File: config.mk
export PLATFORM = ihp-sg13g2
export DESIGN_NAME = debug_unit
export DESIGN_NICKNAME = d
export VERILOG_FILES = /design/src/rtl/debug_unit.sv
export SDC_FILE = /design/constraint.sdc
export NUM_CORES = 1
export LEC_CHECK = 0
export BUFFER_PORTS_ARGS = -buffer_cell sg13g2_buf_4
export CAP_MARGIN = 20
export CORE_UTILIZATION = 51
export CTS_CLUSTER_SIZE = 6
export DETAILED_ROUTE_END_ITERATION = 8
export PLACE_DENSITY = 0.76
export SLEW_MARGIN = 20
export SYNTH_ARGS = -nofsm -noshare
export SYNTH_HDL_FRONTEND = slang
export SYNTH_SLANG_ARGS = --single-unit
File: constraint.sdc
create_clock -name clk -period 1.2 [get_ports clk]
set_input_delay 0 -clock clk [delete_from_list [all_inputs] [get_ports clk]]
set_output_delay 0 -clock clk [all_outputs]
set_load 0.01 [all_outputs]
File: src/rtl/debug_unit.sv
// debug_unit: byte-stream host controller for the mips core (program load, run/step, PC+regfile dump).
// Define DEBUG_TIMEOUT_EN to abort an idle load after TIMEOUT_CYCLES and answer with NAK.
module debug_unit #(
  parameter int unsigned SIZE           = 32,
  parameter int unsigned IMEM_ADDR_W    = 8,
  parameter int unsigned NUM_REGS       = 32,
  parameter int unsigned TIMEOUT_CYCLES = 1000000
) (
  input  logic                   clk,
  input  logic                   rst,
  input  logic [7:0]             i_rx_data,
  input  logic                   i_rx_valid,
  output logic [7:0]             o_tx_data,
  output logic                   o_tx_start,
  input  logic                   i_tx_busy,
  output logic                   o_stall,
  output logic                   o_imem_we,
  output logic [IMEM_ADDR_W-1:0] o_imem_addr,
  output logic [SIZE-1:0]        o_imem_data,
  input  logic [SIZE-1:0]        i_pc,
  input  logic                   i_halt,
  output logic [4:0]             o_dbg_reg_addr,
  input  logic [SIZE-1:0]        i_dbg_reg_data
);

  localparam logic [7:0] CmdLoad = 8'h4C;
  localparam logic [7:0] CmdRun  = 8'h43;
  localparam logic [7:0] CmdStep = 8'h53;
  localparam logic [7:0] CmdDump = 8'h44;
  localparam logic [7:0] ByteAck = 8'h06;
  localparam logic [5:0] LastReg = 6'(NUM_REGS - 1);

  typedef enum logic [2:0] {
    StIdle,
    StLoadLen,
    StLoadData,
    StRun,
    StStep,
    StDump,
    StAck
  } state_e;

  state_e                 state_q, state_d;
  logic                   stall_q, stall_d;
  logic                   tx_start_q, tx_start_d;
  logic                   tx_wait_q, tx_wait_d;
  logic [7:0]             tx_data_q, tx_data_d;
  logic                   imem_we_q, imem_we_d;
  logic [IMEM_ADDR_W-1:0] imem_addr_q, imem_addr_d;
  logic [SIZE-1:0]        imem_data_q, imem_data_d;
  logic [IMEM_ADDR_W-1:0] word_idx_q, word_idx_d;
  logic [8:0]             words_left_q, words_left_d;
  logic [1:0]             byte_cnt_q, byte_cnt_d;
  logic [5:0]             reg_idx_q, reg_idx_d;
  logic                   dump_pc_q, dump_pc_d;
  logic [SIZE-1:0]        shift_q, shift_d;
  logic [7:0]             ack_byte_q, ack_byte_d;
  logic                   rx_valid_q, rx_valid_d;

  logic                   rx_evt;
  logic                   tx_ready;
  logic [SIZE-1:0]        dump_word;

`ifdef DEBUG_TIMEOUT_EN
  localparam int unsigned TmoW = $clog2(TIMEOUT_CYCLES + 1);
  logic [TmoW-1:0] tmo_q, tmo_d;
`else
  logic unused_timeout;
  assign unused_timeout = ^TIMEOUT_CYCLES;
`endif

  // Only the first cycle of a valid pulse consumes a byte.
  assign rx_evt    = i_rx_valid && !rx_valid_q;
  // One dead cycle after each start pulse gives the transmitter time to raise busy.
  assign tx_ready  = !tx_start_q && !tx_wait_q && !i_tx_busy;
  assign dump_word = dump_pc_q ? i_pc : i_dbg_reg_data;

  always_comb begin
    state_d      = state_q;
    stall_d      = stall_q;
    tx_start_d   = 1'b0;
    tx_wait_d    = tx_start_q;
    tx_data_d    = tx_data_q;
    imem_we_d    = 1'b0;
    imem_addr_d  = imem_addr_q;
    imem_data_d  = imem_data_q;
    word_idx_d   = word_idx_q;
    words_left_d = words_left_q;
    byte_cnt_d   = byte_cnt_q;
    reg_idx_d    = reg_idx_q;
    dump_pc_d    = dump_pc_q;
    shift_d      = shift_q;
    ack_byte_d   = ack_byte_q;
    rx_valid_d   = i_rx_valid;
`ifdef DEBUG_TIMEOUT_EN
    tmo_d        = tmo_q;
`endif

    case (state_q)
      StIdle: begin
        if (rx_evt) begin
          case (i_rx_data)
            CmdLoad: state_d = StLoadLen;
            CmdRun: begin
              stall_d = 1'b0;
              state_d = StRun;
            end
            CmdStep: begin
              stall_d = 1'b0;
              state_d = StStep;
            end
            CmdDump: begin
              dump_pc_d  = 1'b1;
              byte_cnt_d = 2'd0;
              reg_idx_d  = 6'd0;
              state_d    = StDump;
            end
            default: ;
          endcase
        end
      end

      StLoadLen: begin
        if (rx_evt) begin
          words_left_d = (i_rx_data == 8'd0) ? 9'd256 : {1'b0, i_rx_data};
          word_idx_d   = '0;
          byte_cnt_d   = 2'd0;
          state_d      = StLoadData;
        end
      end

      StLoadData: begin
        if (rx_evt) begin
          shift_d    = {shift_q[SIZE-9:0], i_rx_data};
          byte_cnt_d = byte_cnt_q + 2'd1;
          if (byte_cnt_q == 2'd3) begin
            imem_we_d    = 1'b1;
            imem_addr_d  = word_idx_q;
            imem_data_d  = {shift_q[SIZE-9:0], i_rx_data};
            word_idx_d   = word_idx_q + 1'b1;
            words_left_d = words_left_q - 9'd1;
            if (words_left_q == 9'd1) begin
              ack_byte_d = ByteAck;
              state_d    = StAck;
            end
          end
        end
      end

      StRun: begin
        if (i_halt) begin
          stall_d    = 1'b1;
          dump_pc_d  = 1'b1;
          byte_cnt_d = 2'd0;
          reg_idx_d  = 6'd0;
          state_d    = StDump;
        end
      end

      StStep: begin
        stall_d    = 1'b1;
        dump_pc_d  = 1'b1;
        byte_cnt_d = 2'd0;
        reg_idx_d  = 6'd0;
        state_d    = StDump;
      end

      StDump: begin
        if (tx_ready) begin
          tx_start_d = 1'b1;
          byte_cnt_d = byte_cnt_q + 2'd1;
          // A word is captured when its first byte goes out; later bytes come from the shifter.
          if (byte_cnt_q == 2'd0) begin
            tx_data_d = dump_word[SIZE-1 -: 8];
            shift_d   = dump_word << 8;
          end else begin
            tx_data_d = shift_q[SIZE-1 -: 8];
            shift_d   = shift_q << 8;
          end
          if (byte_cnt_q == 2'd3) begin
            if (dump_pc_q) begin
              dump_pc_d = 1'b0;
            end else if (reg_idx_q == LastReg) begin
              reg_idx_d = 6'd0;
              state_d   = StIdle;
            end else begin
              reg_idx_d = reg_idx_q + 6'd1;
            end
          end
        end
      end

      StAck: begin
        if (tx_ready) begin
          tx_start_d = 1'b1;
          tx_data_d  = ack_byte_q;
          state_d    = StIdle;
        end
      end

      default: state_d = StIdle;
    endcase

`ifdef DEBUG_TIMEOUT_EN
    if (state_q == StLoadLen || state_q == StLoadData) begin
      if (i_rx_valid) begin
        tmo_d = '0;
      end else if (tmo_q == TmoW'(TIMEOUT_CYCLES - 1)) begin
        tmo_d      = '0;
        ack_byte_d = 8'h15;
        state_d    = StAck;
      end else begin
        tmo_d = tmo_q + TmoW'(1);
      end
    end else begin
      tmo_d = '0;
    end
`endif
  end

  always_ff @(posedge clk) begin
    if (!rst) begin
      state_q      <= StIdle;
      stall_q      <= 1'b1;
      tx_start_q   <= 1'b0;
      tx_wait_q    <= 1'b0;
      tx_data_q    <= 8'd0;
      imem_we_q    <= 1'b0;
      imem_addr_q  <= '0;
      imem_data_q  <= '0;
      word_idx_q   <= '0;
      words_left_q <= 9'd0;
      byte_cnt_q   <= 2'd0;
      reg_idx_q    <= 6'd0;
      dump_pc_q    <= 1'b0;
      shift_q      <= '0;
      ack_byte_q   <= 8'd0;
      rx_valid_q   <= 1'b0;
`ifdef DEBUG_TIMEOUT_EN
      tmo_q        <= '0;
`endif
    end else begin
      state_q      <= state_d;
      stall_q      <= stall_d;
      tx_start_q   <= tx_start_d;
      tx_wait_q    <= tx_wait_d;
      tx_data_q    <= tx_data_d;
      imem_we_q    <= imem_we_d;
      imem_addr_q  <= imem_addr_d;
      imem_data_q  <= imem_data_d;
      word_idx_q   <= word_idx_d;
      words_left_q <= words_left_d;
      byte_cnt_q   <= byte_cnt_d;
      reg_idx_q    <= reg_idx_d;
      dump_pc_q    <= dump_pc_d;
      shift_q      <= shift_d;
      ack_byte_q   <= ack_byte_d;
      rx_valid_q   <= rx_valid_d;
`ifdef DEBUG_TIMEOUT_EN
      tmo_q        <= tmo_d;
`endif
    end
  end

  assign o_tx_data      = tx_data_q;
  assign o_tx_start     = tx_start_q;
  assign o_stall        = stall_q;
  assign o_imem_we      = imem_we_q;
  assign o_imem_addr    = imem_addr_q;
  assign o_imem_data    = imem_data_q;
  assign o_dbg_reg_addr = reg_idx_q[4:0];

endmodule

File: ihp-sg13g2_excerpts/config.mk
# Some lines of ihp-sg13g2/config.mk
# The design's config.mk overrides what is set with ?=.
export DONT_USE_CELLS += \
sg13g2_lgcp_1 \
sg13g2_sighold \
sg13g2_slgcp_1 \
sg13g2_dfrbp_2
export IO_PLACER_V ?= Metal2
export IO_PLACER_H ?= Metal3
export MIN_ROUTING_LAYER    ?= Metal2
export MAX_ROUTING_LAYER    ?= Metal5
File: ihp-sg13g2_excerpts/tech.lef
# Some lines of ihp-sg13g2/lef/sg13g2_tech.lef
LAYER Metal2
  TYPE ROUTING ;
  DIRECTION VERTICAL ;
  PITCH 0.48 ;
  WIDTH 0.20 ;
END Metal2
LAYER Metal3
  TYPE ROUTING ;
  DIRECTION HORIZONTAL ;
  PITCH 0.42 ;
  WIDTH 0.20 ;
END Metal3
LAYER Metal4
  TYPE ROUTING ;
  DIRECTION VERTICAL ;
  PITCH 0.48 ;
  WIDTH 0.20 ;
END Metal4
LAYER Metal5
  TYPE ROUTING ;
  DIRECTION HORIZONTAL ;
  PITCH 0.42 ;
  WIDTH 0.20 ;
END Metal5
# Some lines of ihp-sg13g2/lef/sg13g2_stdcell.lef
SITE CoreSite
  CLASS CORE ;
  SIZE 0.48 BY 3.78 ;
END CoreSite
File: ihp-sg13g2_excerpts/setRC.tcl
# Some lines of ihp-sg13g2/setRC.tcl
# Resistance in kohm and capacitance in pF, per um of wire. Final timing uses extracted values instead.
set_layer_rc -layer Metal2 -resistance 2.53519E-03 -capacitance 1.69121E-04
set_layer_rc -layer Metal3 -resistance 1.54329E-03 -capacitance 1.82832E-04
set_layer_rc -layer Metal4 -resistance 6.31424E-04 -capacitance 1.66454E-04
set_layer_rc -layer Metal5 -resistance 6.84051E-04 -capacitance 8.57431E-05
set_wire_rc -signal -resistance 2.07259E-03 -capacitance 1.73072E-04
set_wire_rc -clock -resistance 2.48603E-03 -capacitance 1.44812E-04
File: ihp-sg13g2_excerpts/cells.lib
/* Excerpt of the cell library that the flow read, with its values unchanged. Cells: for some kinds
   of gate, the type with the most total area after synthesis of the first run. Some cells of the
   worst setup path after synthesis of the first run are included. Delay tables are given for some
   arcs of that path. Where several tables fit an arc's edges, the slowest sets its delay; tables
   that set no delay on this path are left out. Further tables are examples, with their first few
   index points only. Everything else is left out. */
/* ihp-sg13g2/lib/sg13g2_stdcell_typ_1p20V_25C.lib */
library (sg13g2_stdcell_typ_1p20V_25C) {
  delay_model : table_lookup;
  capacitive_load_unit (1,pf);
  leakage_power_unit : "1pW";
  time_unit : "1ns";
  voltage_unit : "1V";
  input_threshold_pct_fall : 50;
  input_threshold_pct_rise : 50;
  nom_temperature : 25;
  nom_voltage : 1.2;
  output_threshold_pct_fall : 50;
  output_threshold_pct_rise : 50;
  slew_lower_threshold_pct_fall : 20;
  slew_lower_threshold_pct_rise : 20;
  slew_upper_threshold_pct_fall : 80;
  slew_upper_threshold_pct_rise : 80;
  operating_conditions (sg13g2_stdcell_typ_1p20V_25C) {
    process : 1;
    temperature : 25;
    voltage : 1.2;
  }
  power_lut_template (POWER_7x7ds1) {
    variable_1 : input_transition_time;
    variable_2 : total_output_net_capacitance;
  }
  lu_table_template (TIMING_DELAY_7x7ds1) {
    variable_1 : input_net_transition;
    variable_2 : total_output_net_capacitance;
  }
  power_lut_template (passive_POWER_7x1ds1) {
    variable_1 : input_transition_time;
  }
  cell (sg13g2_a21o_2) {
    area : 14.5152;
    pin (X) {
      direction : "output";
      function : "((A1*A2)+B1)";
      timing () {
        related_pin : "B1";
        timing_sense : positive_unate;
        timing_type : combinational;
        when : "(A1 * !A2)";
        cell_rise (TIMING_DELAY_7x7ds1) {
          index_1 ("0.0186, 0.0966, 0.174, 0.3294, 0.6408, 1.263, 2.5074");
          index_2 ("0.001, 0.0468, 0.078, 0.1296, 0.216, 0.36, 0.6");
          values ( \
            "0.0559497, 0.12724, 0.17081, 0.242175, 0.36196, 0.560816, 0.892593", \
            "0.0929691, 0.166065, 0.209562, 0.281141, 0.400751, 0.600104, 0.931839", \
            "0.116477, 0.192599, 0.236003, 0.307683, 0.427082, 0.626309, 0.957979", \
            "0.149992, 0.231848, 0.275204, 0.346753, 0.466108, 0.665143, 0.996747", \
            "0.194783, 0.289152, 0.332659, 0.402665, 0.522355, 0.72104, 1.05255", \
            "0.253014, 0.365763, 0.410453, 0.481273, 0.60012, 0.798802, 1.12994", \
            "0.320833, 0.45917, 0.509828, 0.582856, 0.70126, 0.899813, 1.23009" \
          );
        }
      }
    }
    pin (A1) {
      direction : "input";
      capacitance : 0.00289873;
      rise_capacitance : 0.00286464;
      fall_capacitance : 0.00293283;
    }
    pin (A2) {
      direction : "input";
      capacitance : 0.00289238;
      rise_capacitance : 0.00291945;
      fall_capacitance : 0.00286531;
    }
    pin (B1) {
      direction : "input";
      capacitance : 0.00274853;
      rise_capacitance : 0.00279527;
      fall_capacitance : 0.00270179;
    }
  }
  cell (sg13g2_a21oi_1) {
    area : 9.072;
    cell_leakage_power : 114.477;
    pin (Y) {
      direction : "output";
      function : "!((A1*A2)+B1)";
      internal_power () {
        related_pin : "B1";
        rise_power (POWER_7x7ds1) {
          index_1 ("0.0186, 0.0966");
          index_2 ("0.001, 0.0234, 0.039");
          values ( \
            "0.00220478, 0.00264468, 0.0026041", \
            "0.00214634, 0.00240001, 0.00244723" \
          );
        }
      }
    }
    pin (A1) {
      direction : "input";
      capacitance : 0.00301392;
      rise_capacitance : 0.00298592;
      fall_capacitance : 0.00304192;
    }
    pin (A2) {
      direction : "input";
      capacitance : 0.00304949;
      rise_capacitance : 0.00309582;
      fall_capacitance : 0.00300316;
    }
    pin (B1) {
      direction : "input";
      capacitance : 0.00287829;
      rise_capacitance : 0.0029488;
      fall_capacitance : 0.00280779;
    }
  }
  cell (sg13g2_buf_16) {
    area : 45.36;
    pin (X) {
      direction : "output";
      function : "A";
      timing () {
        related_pin : "A";
        timing_sense : positive_unate;
        timing_type : combinational;
        cell_fall (TIMING_DELAY_7x7ds1) {
          index_1 ("0.0186, 0.0966, 0.174, 0.3294, 0.6408, 1.263, 2.5074");
          index_2 ("0.001, 0.3744, 0.624, 1.0368, 1.728, 2.88, 4.8");
          values ( \
            "0.0631229, 0.12956, 0.165312, 0.223308, 0.320019, 0.480939, 0.749005", \
            "0.100157, 0.167888, 0.203552, 0.261638, 0.358405, 0.519348, 0.78702", \
            "0.124746, 0.194519, 0.230303, 0.288416, 0.385101, 0.546034, 0.813954", \
            "0.160312, 0.234926, 0.270804, 0.328902, 0.425571, 0.586231, 0.854067", \
            "0.208986, 0.292811, 0.329244, 0.386726, 0.482565, 0.643289, 0.910704", \
            "0.26891, 0.367907, 0.406347, 0.464199, 0.560185, 0.719694, 0.985989", \
            "0.346639, 0.465055, 0.50836, 0.569306, 0.66554, 0.826143, 1.0922" \
          );
        }
      }
    }
    pin (A) {
      direction : "input";
      capacitance : 0.0170499;
      rise_capacitance : 0.0173358;
      fall_capacitance : 0.016764;
    }
  }
  cell (sg13g2_dfrbpq_1) {
    area : 48.9888;
    cell_leakage_power : 510.516;
    pin (Q) {
      direction : "output";
      function : "IQ";
    }
    pin (CLK) {
      direction : "input";
      capacitance : 0.00276968;
      rise_capacitance : 0.00296935;
      fall_capacitance : 0.00253673;
      internal_power () {
        rise_power (passive_POWER_7x1ds1) {
          index_1 ("0.0186, 0.0966");
          values ( \
            "0.0110468, 0.0106605" \
          );
        }
      }
    }
    pin (D) {
      direction : "input";
      capacitance : 0.00141962;
      rise_capacitance : 0.00140953;
      fall_capacitance : 0.00142972;
    }
    pin (RESET_B) {
      direction : "input";
      capacitance : 0.00508666;
      rise_capacitance : 0.00509659;
      fall_capacitance : 0.00507838;
    }
    ff (IQ,IQN) {
      clear : "RESET_B'";
      clocked_on : "CLK";
      next_state : "D";
    }
  }
  cell (sg13g2_nand2_1) {
    area : 7.2576;
    cell_leakage_power : 81.2456;
    pin (Y) {
      direction : "output";
      function : "!(A*B)";
    }
    pin (A) {
      direction : "input";
      capacitance : 0.00288593;
      rise_capacitance : 0.00292764;
      fall_capacitance : 0.00284422;
    }
    pin (B) {
      direction : "input";
      capacitance : 0.00297812;
      rise_capacitance : 0.00309603;
      fall_capacitance : 0.0028602;
    }
  }
}
== Word-level counts from Yosys, hierarchy flattened ==
Cells that the tools add are included.

* $add $sub $neg: 4
* Multipliers: 0
* Div/mod/pow operators: 0
* $lt $le $gt $ge: 0
* Equal/unequal tests: 27
* Shift-type cells: 0
* Multiplexer cells: 57
* Bitwise logic cells: 0
* Reductions and logical operators: 30

{| class="wikitable"
|+ Operators with widths
! kind !! number
|-
| $mux W32 || 4
|-
| $pmux W32 S2 || 1
|-
| $mux W8 || 6
|-
| $mux W6 || 7
|-
| $mux W9 || 4
|-
| $mux W3 || 11
|-
| $eq A8 B7 Y1 const B || 4
|-
| $pmux W8 S2 || 2
|-
| $ne A2 B2 Y1 const B || 12
|-
| $pmux W6 S4 || 1
|-
| $pmux W3 S7 || 1
|-
| $pmux W9 S2 || 1
|-
| $reduce_and A7 Y1 || 2
|-
| $mux W2 || 6
|-
| $pmux W2 S6 || 1
|-
| $pmux W3 S4 || 1
|-
| $reduce_and A12 Y1 || 1
|-
| $reduce_and A3 Y1 || 4
|-
| $reduce_and A4 Y1 || 3
|-
| $eq A3 B3 Y1 const B || 3
|-
| $eq A9 B1 Y1 const B || 1
|-
| $mux W1 || 9
|-
| $sub A9 B1 Y9 const B || 1
|-
| $add A8 B1 Y8 const B || 1
|-
| other kinds (22) || 31
|}

* Bits in registers: 115
* Bits in latches: 0
* Memory bits (writable): 0
* ROM bits: 0
* Input bits: 77
* Output and inout bits: 56
* Word-level logic and storage cells: 134
* Memories: 0

== Longest topological paths before layout ==
Gate-level depths: netlist of the first run.

* Depth in word-level cells: 6
* Gate-level depth with buffers: 9
* Gate-level depth less buffers: 6

== Worst setup path after synthesis of the first run ==
OpenSTA, ideal clock, no wires.

* Kind: register to register
* Start point: register dump_pc_q
* End point: register state_q[0]
* Library setup time: 121 ps
* Arrival: 1131 ps
* Required time: 1079 ps
* Path slack: -51 ps
* Cell stages (with the launch flop): 8
* Path buffers: 1
* Period minus slack after synthesis: 1251 ps
* Cell sequence: dfrbpq_1 > buf_16 > nand3b_1 > nor4_2 > a21o_2 > nand4_1 > or4_1 > a21oi_2

* Longest elaborated chain between the ends: 2

{| class="wikitable"
|+ RTL lines
! item !! RTL line !! RTL
|-
| start: declaration || 55 || <nowiki>logic dump_pc_q, dump_pc_d;</nowiki>
|-
| start signal: assignment || 255 || <nowiki>dump_pc_q <= dump_pc_d;</nowiki>
|-
| $ne A2 B2 Y1 (no source line) || -- ||
|-
| $reduce_and A12 Y1 (no source line) || -- ||
|-
| end signal: assignment || 223 || <nowiki>state_q <= StIdle;</nowiki>
|-
| end signal: assignment || 243 || <nowiki>state_q <= state_d;</nowiki>
|-
| end: declaration || 43 || <nowiki>state_e state_q, state_d;</nowiki>
|}

No other way between the ends.
A chain may end at the register's enable or synchronous reset.

== Final worst setup path of the first run ==
* Start point: register state_q[0]
* End point: register state_q[1]

* Longest elaborated chain between the ends: 3
* Elaborated cells on any way between the ends: 21
* Classes of those cells: 18 x eq/ne; 1 x mux; 2 x reduce/logical

{| class="wikitable"
|+ RTL lines
! item !! RTL line !! RTL
|-
| $logic_not A3 Y1 (tied with other cells) || 99 || <nowiki>case (state_q)</nowiki>
|-
| $ne A5 B1 Y1 (no source line) or $ne A2 B2 Y1 (tied branches) || -- ||
|-
| $reduce_and A12 Y1 (no source line) || -- ||
|}

Parallel ways exist; a longest one is shown, timed or not.

== Cells and area after synthesis of the first run, for the excerpt's cell types ==
{| class="wikitable"
|+ Instances and area
! library cell !! number !! area of all instances (um^2)
|-
| dfrbpq_1 || 115 || 5633.7
|-
| a21oi_1 || 139 || 1261.0
|-
| nand2_1 || 100 || 725.8
|-
| buf_16 || 1 || 45.4
|-
| a21o_2 || 1 || 14.5
|-
| other types (32) || 412 || 3989.3
|-
| all cells || 768 || 11669.7
|}

== Worst setup path after synthesis of the first run, arc by arc ==
OpenSTA, ideal clock, no wires.

* Kind: register to register
* Clock arrival at the launching flip-flop: 0.0000 ns

{| class="wikitable"
|+ Arc by arc
! library cell !! timing arc !! edge in and out !! input transition (ns) !! fanout !! load (pF) !! cell delay (ns)
|-
| dfrbpq_1 || CLK to Q || rise to fall || 0.0000 || 1 || 0.0168 || 0.1839
|-
| buf_16 || A to X || fall to fall || 0.0597 || 10 || 0.0296 || 0.0878
|-
| nand3b_1 || A_N to Y || fall to fall || 0.0229 || 4 || 0.0144 || 0.1605
|-
| nor4_2 || C to Y || fall to rise || 0.1456 || 1 || 0.0028 || 0.1363
|-
| a21o_2 || B1 to X || rise to rise || 0.0986 || 2 || 0.0062 || 0.1019
|-
| nand4_1 || B to Y || rise to fall || 0.0317 || 4 || 0.0131 || 0.1720
|-
| or4_1 || C to X || fall to fall || 0.1796 || 1 || 0.0059 || 0.2336
|-
| a21oi_2 || A1 to Y || fall to rise || 0.0528 || 1 || 0.0014 || 0.0547
|}

* Arrival: 1.1307 ns
* Required time: 1.0792 ns
* Path slack: -0.0515 ns

==> results of run 1 <==
[kinds of logic (layout without fill, tap and decap cells)]
logic type | count (synthesis) | in the layout | synth area share [%]
and+or+nand+nor | 336 | 336 | 25.09
AOI/OAI and AO/OA | 221 | 221 | 17.91
DFF | 115 | 115 | 48.28
buffers and inverters | 83 | 436 | 6.794
muxes | 12 | 12 | 1.866
other | 1 | 115 | 0.06219
[sequential cells by signal, indices dropped and copies added, names as in the netlist]
signal	cells
ack_byte_q	1
byte_cnt_q	2
dump_pc_q	1
o_imem_addr	8
o_imem_data	32
o_imem_we	1
o_stall	1
o_tx_data	8
o_tx_start	1
reg_idx_q	6
rx_valid_q	1
shift_q	32
state_q	3
tx_wait_q	1
word_idx_q	8
words_left_q	9
[cell type report]
class                           instances  area share (%)
Sequential cell                       115           31.47
Clock inverter                         13          0.3948
Inverter                               20          0.6377
Tie cell                              115           4.656
Timing Repair Buffer                  354           24.65
Clock buffer                           49           8.392
Multi-Input combinational cell        569           29.80
[metal layers]
layer	part of all wire, %	track usage (%)	vias to the layer above
Metal5	0.031	0	-
Metal3	40	16.42	219
Metal4	4.7	0.5036	2
Metal2	55	29.35	3062
Metal1	-	-	3511
[where the power goes]
part / total [mW] / internal [mW] / switching, mW
sequential: 5.20 / 5.20 / 0.00190
combinational: 0.441 / 0.244 / 0.197
clock: 5.54 / 3.98 / 1.56
[repair_timing]
| item | 4_1_cts | 5_1_grt |
|---|---|---|
| hold buffers | 36 | 0 |
| resized for setup | 17 | 42 |
| hold endpoints to repair | 52 | 0 |
| endpoints found under the setup margin | 99 | 109 |
| pin swaps | 10 | 27 |
| setup buffers | 19 | 12 |
[cell usage in the layout (no fill, tap or decap), drive strengths merged, types with 7 or more instances in the layout]
| cell type | n |
|---|---|
| dlygate4sd3 | 36 |
| nand4 | 8 |
| buf | 367 |
| a21oi | 141 |
| mux2 | 12 |
| a22oi | 14 |
| nand2 | 102 |
| o21ai | 55 |
| dfrbpq | 115 |
| nand3 | 11 |
| tiehi | 115 |
| and2 | 38 |
| inv | 33 |
| nor2b | 10 |
| nand2b | 74 |
| nor3 | 17 |
| nor2 | 53 |
| a21o | 7 |
[worst max path at each step]
stage                       startpoint                       end
3_5_place_dp   state_q[2]$_SDFFE_PN0P_   shift_q[2]$_SDFFE_PN0P_
6_report       state_q[0]$_SDFFE_PN0P_   state_q[1]$_SDFFE_PN0P_
5_1_grt        state_q[0]$_SDFFE_PN0P_   state_q[1]$_SDFFE_PN0P_
2_1_floorplan   dump_pc_q$_SDFFE_PN0P_   state_q[0]$_SDFFE_PN0P_
4_1_cts        state_q[0]$_SDFFE_PN0P_  shift_q[10]$_SDFFE_PN0P_
3_3_place_gp   state_q[2]$_SDFFE_PN0P_   shift_q[5]$_SDFFE_PN0P_
[metrics by stage]
stage | hold WS, ns | instances | TNS [ns] | worst slack, ns
floorplan | 0.08654 | 882 | -0.008761 | -0.008761
global placement | 0.1569 | 1108 | -0.6608 | -0.04673
detailed placement | 0.1587 | 1108 | -2.539 | -0.08714
CTS | 0.0007122 | 1225 | -0.08476 | -0.02692
global route | 0.01351 | 1235 | -10.63 | -0.1703
finish | 0.01492 | 1235 | -1.739 | -0.07416
[worst reg2reg max path, stage delays in order (launching register included)]
cell and delay, ns:
dfrbpq_2 0.21, buf_2 0.09, nor2b_2 0.08, buf_1 0.11, nand3_1 0.10, a21o_2 0.17, nand4_1 0.06, buf_2 0.10
mux2_1 0.17, o21ai_1 0.05
==> flow_summary.yaml, run 1 <==
outcome:
  status: "complete, but fails checks"
  violations: "fanout limit, setup timing"
drt:
  drt-total-wl_mm: 29.34
  dr.pass1.iters: 5
  metal3_length_mm: 11.84
  metal2Wirelength_mm: 16.11
  via_count: 6794
  drtIter0Drc: 423
  wl_per_cell_um: 23.76
  final_antenna_net_count: 0
  viasPerCell: 5.501
  routed-wl-metal4_mm: 1.371
  drc: 0
global_route:
  grt_pass1_wl_mm: 44.44
  grt_max_degree: 17
  grt_usage_pct: 11.21
  antenna_found_initial: 0
  grt_overflow_total: 0
  first_global_vias: 6841
timing:
  worstMarginPinSlew_ns: 0.2303
  drv_slew: 0
  fanout_violations: 1
  fin_worst_skew_ns: 0.009646
  hold_viol: 0
  period_needed_ns: 1.274
  fin_crit_sh_pct: 106.2
  final.setup.worst_slack_ns: -0.07416
  relSlewSlack_pct: 90.81
  setup_viol: 63
  fmax_mhz: 784.8
  rsz0062_at_grt: "yes"
place:
  gp_congestion: 0.5534
  io_buffers: 132
  place_area_um2: 15190
  dp_hpwl_mm: 21.04
worst_setup_path:
  cp.depth: 9
  worstSetupEndpointType: "register"
  critPathBufInv: 3
  cp_data_arrival_time_ns: 1.51
  cp_slowest_stage_delay_ns: 0.21
  cp-start-kind: "register"
  reg2reg_slack_ns: -0.07
  cp_max_fo: 8
  critPathKind: "reg -> reg"
  crit_family: "buffers and inverters"
  ff2ff_path_depth: 9
  r2r_end: "state_q[1]$_SDFFE_PN0P_"
  critPathMostFrequentCell: "buf_2"
  r2r-start: "state_q[0]$_SDFFE_PN0P_"
  crit_required_ns: 1.44
  crit_chain: "buf_2 > nor2b_2 > buf_1 > nand3_1 > a21o_2 > nand4_1 > buf_2 > mux2_1 > o21ai_1"
  slowest_stage: "dfrbpq_2"
synthesis:
  yosysWarningCount: 1
  yosysTopAreaCellShare_pct: 48.28
  yosysUniqueCellTypes: 37
  syn_inst: 768
  syn_area_per_cell_um2: 15.20
  syn_area_um2: 11670
  yosysTopAreaCell: "dfrbpq_1"
  ys_seq_area_share_pct: 48.28
  ys_top_cells_by_area: "dfrbpq_1 48%, a21oi_1 11%, nand2_1 6.2%, nand2b_1 5.8%, o21ai_1 4.3%"
  ys.flop_type: "dfrbpq_1"
  synth_most_common_cell: "a21oi_1"
  yosys-top-cells-count: "139 x a21oi_1, 115 x dfrbpq_1, 100 x nand2_1"
  ys_ff_latch: 115
power_and_ir_drop:
  total_power_mw: 11.18
  p_per_area_nw_per_um2: 623.6
  leakagePower_nw: 435.6
  ir_drop_mv: 18.06
clock_network:
  cts_buffer_depth: 3
  cts_tree: "done"
  clock-sinks: 115
  h-tree-depth: 5
  cts-root-buf: "buf_8"
  cts_buffers: 49
  clk_pin_slew_ns: 0.03
  clock_latency_ns: 0.37
final_layout:
  regArea_um2: 5641
  drive_gt1_share_pct: 22.91
  nets: 1301
  final_cell_area_um2: 17920
  n_antenna_cell: 0
  nFillCells: 872
  fin_util_pct: 80.67
  multi_input_area_um2: 5342
  areaGrowthSynthToFinish_pct: 53.59
floorplanning:
  initial_core_util_pct: 52.52
  nWellTaps: 0
  fp-row-count: 39
  chipWidth_um: 186.3
  die_h_um: 186.3
  core_area_um2: 22220
  die_area_um2: 34700
  top_level_ports: 133
hold_path:
  hold_path_class: "in -> reg"
  hold_path_startpoint: "i_dbg_reg_data[21]"
  worstHoldPathCells: 5
  worstHoldEndpoint: "shift_q[29]$_SDFFE_PN0P_"
flow_run:
  cap_violations: 0
No activity file was read; power rests on OpenSTA's default activity.
==> run 2, diff against run 1 <==
--- a/config.mk
+++ b/config.mk
@@ -7,5 +7,4 @@
 export LEC_CHECK = 0
 export BUFFER_PORTS_ARGS = -buffer_cell sg13g2_buf_4
-export CAP_MARGIN = 20
 export CORE_UTILIZATION = 51
 export CTS_CLUSTER_SIZE = 6
==> constraint.sdc (replaced) <==
create_clock -name clk -period 1.2 [get_ports clk]
set_input_delay 0 -clock clk [delete_from_list [all_inputs] [get_ports clk]]
set_output_delay 0 -clock clk [all_outputs]
set_load 0.05 [all_outputs]
==> flow_summary.yaml, run 2 (synthesis results as in run 1) <==
place:
  dp_cells: 1106
  dp_hpwl_mm: 20.60
  io_buffers: 132
  gp_congestion: 0.5469
final_layout:
  regArea_um2: 5645
  nets: 1314
  nFillCells: 729
  layout.cells.most_common: "buf_4"
  multi_input_area_um2: 5614
  drive_gt1_share_pct: 29.89
  mostFrequentLayoutCells: "138 x buf_4, 115 x tiehi, 109 x dfrbpq_1, 103 x buf_1, 101 x a21oi_1"
  final_cells: 1248
  n_antenna_cell: 0
  fin_util_pct: 85.24
  areaGrowthSynthToFinish_pct: 62.30
worst_setup_path:
  crit_chain: "buf_2 > nand2b_1 > buf_2 > buf_8 > o21ai_1 > nand2_2 > buf_8 > a22oi_1 > nor2_1"
  worstSetupEndpointType: "register"
  critPathBufInv: 4
  crit_family: "buffers and inverters"
  reg2reg_slack_ns: -0.19
  r2r_end: "o_tx_data[7]$_SDFFE_PN0P_"
  ff2ff_path_depth: 9
  cp_max_fo: 6
  r2r-start: "state_q[1]$_SDFFE_PN0P_"
  cp-start-kind: "register"
  cp_slowest_stage_delay_ns: 0.20
  critPathKind: "reg -> reg"
  cp_data_arrival_time_ns: 1.63
  slowest_stage: "dfrbpq_2"
  crit_required_ns: 1.45
drt:
  viasPerCell: 5.804
  via_count: 7243
  final_antenna_net_count: 0
  drc: 0
  drt-total-wl_mm: 33.73
  drtIter0Drc: 543
  wl_per_cell_um: 27.02
  dr.pass1.iters: 5
global_route:
  grt_overflow_total: 0
  first_global_vias: 6903
  grt_pass1_wl_mm: 46.60
  grt_usage_pct: 11.83
  antenna_found_initial: 0
  grt_max_degree: 17
hold_path:
  hold_path_startpoint: "i_pc[16]"
  hold_path_class: "in -> reg"
  worstHoldPathCells: 6
  worstHoldEndpoint: "shift_q[24]$_SDFFE_PN0P_"
floorplanning:
  initial_core_util_pct: 52.52
  core_area_um2: 22220
  chipWidth_um: 186.3
  nWellTaps: 0
  die_h_um: 186.3
  top_level_ports: 133
  die_area_um2: 34700
  fp-row-count: 39
timing:
  hold_viol: 0
  fanout_violations: 1
  relSlewSlack_pct: 89.35
  timing.hold.ws_ns: 0.01767
  final.setup.worst_slack_ns: -0.1883
  drv_slew: 0
  finalSetupTns_ns: -3.993
  setup_viol: 73
  fin_crit_sh_pct: 115.7
  period_needed_ns: 1.388
  fin_worst_skew_ns: 0.006370
  rsz0062_at_grt: "yes"
  worstMarginPinSlew_ns: 0.2671
  fmax_mhz: 720.3
flow_run:
  cap_violations: 0
clock_network:
  cts_buffers: 49
  h-tree-depth: 5
  clk_pin_slew_ns: 0.03
  cts_tree: "done"
  cts_buffer_depth: 3
  clock-sinks: 115
  cts-root-buf: "buf_8"
  clock_latency_ns: 0.37
outcome:
  violations: "fanout limit, setup timing"
  status: "complete, but fails checks"
power_and_ir_drop:
  p_per_area_nw_per_um2: 594.5
  ir_drop_mv: 16.09
  leakagePower_nw: 412.1
## run 2: cell count changes in the layout (fill, tap and decap cells not counted), moves of 4 or more
cell	before	now
a21oi_1	133	101
a21oi_2	8	40
buf_1	125	103
buf_16	19	28
buf_2	28	36
buf_4	142	138
buf_8	53	69
dlygate4sd3_1	36	42
nand2_1	99	75
nand2_2	3	27
## run 2: metal layers
metal | wire (µm) | up-vias | global-route usage [%]
Metal5 | 23 | - | 0
Metal1 | - | 3533 | -
Metal2 | 18400 | 3329 | 31.44
Metal4 | 2545 | 6 | 0.4390
Metal3 | 12760 | 375 | 17.02
## run 2: report_power, final
part	switching (mW)	internal (mW)
Combinational	0.225	0.254
Clock	1.61	3.98
Sequential	0.00164	5.20
Total	1.83	9.43
## run 2: per-stage QoR
| step | setup slack (ns) | area [µm²] | power (mW) |
|---|---|---|---|
| final | -0.1883 | 18940 | 11.26 |
| after global routing | -0.2056 | 18940 | 11.53 |
| after CTS | -0.04941 | 18070 | 11.19 |
| after detailed placement | -0.1120 | 15240 | 5.579 |
| after global placement | -0.08202 | 15240 | 5.574 |
| after floorplan | -0.02313 | 12500 | 5.385 |
## run 2: how the worst max path moves through the flow
stage                                  from                           to  slack (ns)  depth (start not counted)
2_1_floorplan        dump_pc_q$_SDFFE_PN0P_      state_q[0]$_SDFFE_PN0P_       -0.02                          7
3_3_place_gp        state_q[0]$_SDFFE_PN0P_  o_imem_addr[0]$_SDFFE_PN0P_       -0.08                          9
3_5_place_dp        state_q[0]$_SDFFE_PN0P_  o_imem_addr[6]$_SDFFE_PN0P_       -0.11                          9
4_1_cts        words_left_q[5]$_SDFFE_PN0P_      state_q[2]$_SDFFE_PN0P_       -0.05                          7
5_1_grt             state_q[1]$_SDFFE_PN0P_    o_tx_data[7]$_SDFFE_PN0P_       -0.21                          9
6_report            state_q[1]$_SDFFE_PN0P_    o_tx_data[7]$_SDFFE_PN0P_       -0.19                          9
## run 2: tightest hold or removal path: cells and delay by family
kind            cells  cell delay (ns)
compound gates      3             0.18
buf+inv             1             0.06
simple gates        2             0.12
## run 2: cell type report
cell class,count,area share [%]
clock buffer,49,7.941
clock inverter,13,0.3736
inverter,20,0.6131
multi-input combinational,569,29.64
sequential,115,29.80
tie,115,4.407
timing repair buffer,367,27.22
## run 2: what timing repair did
| item | CTS | global route |
|---|---|---|
| pin swaps | 24 | 66 |
| gates resized for setup | 50 | 125 |
| setup endpoints to repair | 95 | 106 |
| endpoints found under the hold margin | 51 | 0 |
| setup buffers | 23 | 20 |
| hold buffers | 42 | 0 |
==> run 3, diff against run 2 <==
- PLACE_DENSITY: 0.76 -> 0.85
==> flow_summary.yaml, run 3 (synthesis results as in run 1) <==
global_route:
  grt_overflow_total: 0
  antenna_found_initial: 0
  grt_pass1_wl_mm: 49.80
  grt_max_degree: 17
  grt_usage_pct: 12.58
  first_global_vias: 7066
drt:
  via_count: 7847
  routed-wl-metal4_mm: 4.989
  viasPerCell: 6.349
  drt-total-wl_mm: 38.54
  metal2Wirelength_mm: 18.69
  final_antenna_net_count: 0
  drc: 0
  dr.pass1.iters: 5
  metal3_length_mm: 14.79
  wl_per_cell_um: 31.18
  drtIter0Drc: 862
final_layout:
  drive_gt1_share_pct: 28.40
  nets: 1302
  areaGrowthSynthToFinish_pct: 58.19
  n_antenna_cell: 0
  final_cells: 1236
  layout.cells.most_common: "buf_4"
  mostFrequentLayoutCells: "137 x buf_4, 117 x buf_1, 115 x tiehi, 110 x dfrbpq_1, 107 x a21oi_1"
worst_setup_path:
  r2r_end: "o_imem_data[11]$_SDFFE_PN0P_"
  ff2ff_path_depth: 10
  critPathMostFrequentCell: "buf_8"
  cp_max_fo: 8
  critPathKind: "reg -> reg"
  crit_required_ns: 1.43
  cp_data_arrival_time_ns: 1.61
  worstSetupEndpointType: "register"
  cp-start-kind: "register"
  r2r-start: "state_q[0]$_SDFFE_PN0P_"
  slowest_stage: "dfrbpq_2"
  reg2reg_slack_ns: -0.18
  crit_chain: "buf_8 > nor2b_2 > nand2_2 > buf_2 > nor3_2 > buf_8 > buf_8 > buf_2 > nand2_1 > a21oi_1"
  cp_slowest_stage_delay_ns: 0.22
clock_network:
  clock_latency_ns: 0.37
  cts_buffers: 49
  clock-sinks: 115
  cts-root-buf: "buf_8"
  clk_pin_slew_ns: 0.03
  cts_buffer_depth: 3
  h-tree-depth: 5
  cts_tree: "done"
floorplanning:
  core_area_um2: 22220
  chipWidth_um: 186.3
  initial_core_util_pct: 52.52
  nWellTaps: 0
  fp-row-count: 39
  die_area_um2: 34700
  die_h_um: 186.3
  top_level_ports: 133
power_and_ir_drop:
  ir_drop_mv: 16.26
  p_per_area_nw_per_um2: 614.6
  leakagePower_nw: 442.2
place:
  gp_congestion: 0.5636
  io_buffers: 132
  place_ws_ns: -0.1262
  dp_cells: 1107
  dp_hpwl_mm: 21.59
timing:
  fin_worst_skew_ns: 0.01060
  fin_crit_sh_pct: 115.1
  worstMarginPinSlew_ns: 0.2520
  finalSetupTns_ns: -8.278
  fanout_violations: 1
  period_needed_ns: 1.381
  fmax_mhz: 724.1
  final.setup.worst_slack_ns: -0.1810
  hold_viol: 0
  relSlewSlack_pct: 89.95
  setup_viol: 100
  drv_slew: 0
  rsz0062_at_grt: "yes"
flow_run:
  cap_violations: 0
hold_path:
  hold_path_class: "in -> reg"
  hold_path_startpoint: "i_pc[22]"
  worstHoldEndpoint: "shift_q[30]$_SDFFE_PN0P_"
  worstHoldPathCells: 6
outcome:
  status: "complete, but fails checks"
  violations: "fanout limit, setup timing"
==> run 3: routing by layer <==
metal / global-route usage [%] / share of wire (%) / vias to the layer above
Metal5: 0 / 0.18 / -
Metal2: 32.70 / 48 / 3656
Metal1: - / - / 3509
Metal3: 18.26 / 38 / 669
Metal4: 0.9943 / 13 / 13
==> run 3: metrics by stage <==
step / cell area [µm²] / hold slack (ns) / power [mW] / util, %
after global placement: 15220 / 0.1571 / 5.586 / 68.51
after floorplan: 12500 / 0.08654 / 5.385 / -
after CTS: 17590 / 0.002271 / 11.20 / 79.14
after detailed placement: 15230 / 0.1705 / 5.590 / 68.54
after global routing: 18460 / 0.01278 / 11.57 / 83.09
final: 18460 / 0.02367 / 11.35 / 83.09
==> run 3: critical path, delay by kind of cell (launching register included) <==
| family | cells | cell delay (ns) |
|---|---|---|
| AND/OR/NAND/NOR | 4 | 0.40 |
| flip-flops | 1 | 0.22 |
| buffers and inverters | 5 | 0.50 |
| AO/OA/AOI/OAI | 1 | 0.11 |
==> run 3: how the worst max path moves through the flow <==
stage | start | endpoint | slack, ns
2_1_floorplan | dump_pc_q$_SDFFE_PN0P_ | state_q[0]$_SDFFE_PN0P_ | -0.02
3_3_place_gp | state_q[2]$_SDFFE_PN0P_ | reg_idx_q[1]$_SDFFE_PN0P_ | -0.06
3_5_place_dp | state_q[2]$_SDFFE_PN0P_ | reg_idx_q[1]$_SDFFE_PN0P_ | -0.13
4_1_cts | state_q[1]$_SDFFE_PN0P_ | shift_q[9]$_SDFFE_PN0P_ | -0.04
5_1_grt | state_q[0]$_SDFFE_PN0P_ | o_imem_data[11]$_SDFFE_PN0P_ | -0.24
6_report | state_q[0]$_SDFFE_PN0P_ | o_imem_data[11]$_SDFFE_PN0P_ | -0.18
==> run 3: power by group <==
| part | total [mW] | switching, mW | internal, mW |
|---|---|---|---|
| Clock | 5.67 | 1.69 | 3.98 |
| Combinational | 0.477 | 0.235 | 0.241 |
| Sequential | 5.20 | 0.00192 | 5.19 |
==> run 3: area by class of cell <==
type	count	area, µm²
sequential	115	5643
multi-input combinational	569	5579
timing repair buffer	355	4716
fill	694	3758
clock buffer	49	1504
tie	115	834.6
inverter	20	114.3
clock inverter	13	70.76
==> run 3: repair_timing <==
| item | 4_1_cts | 5_1_grt |
|---|---|---|
| gates cloned | 0 | 0 |
| gates resized for setup | 34 | 119 |
| setup buffers | 12 | 32 |
| hold buffers | 30 | 0 |
| endpoints found under the hold margin | 43 | 0 |
| pin swaps | 20 | 56 |
| endpoints found under the setup margin | 97 | 108 |
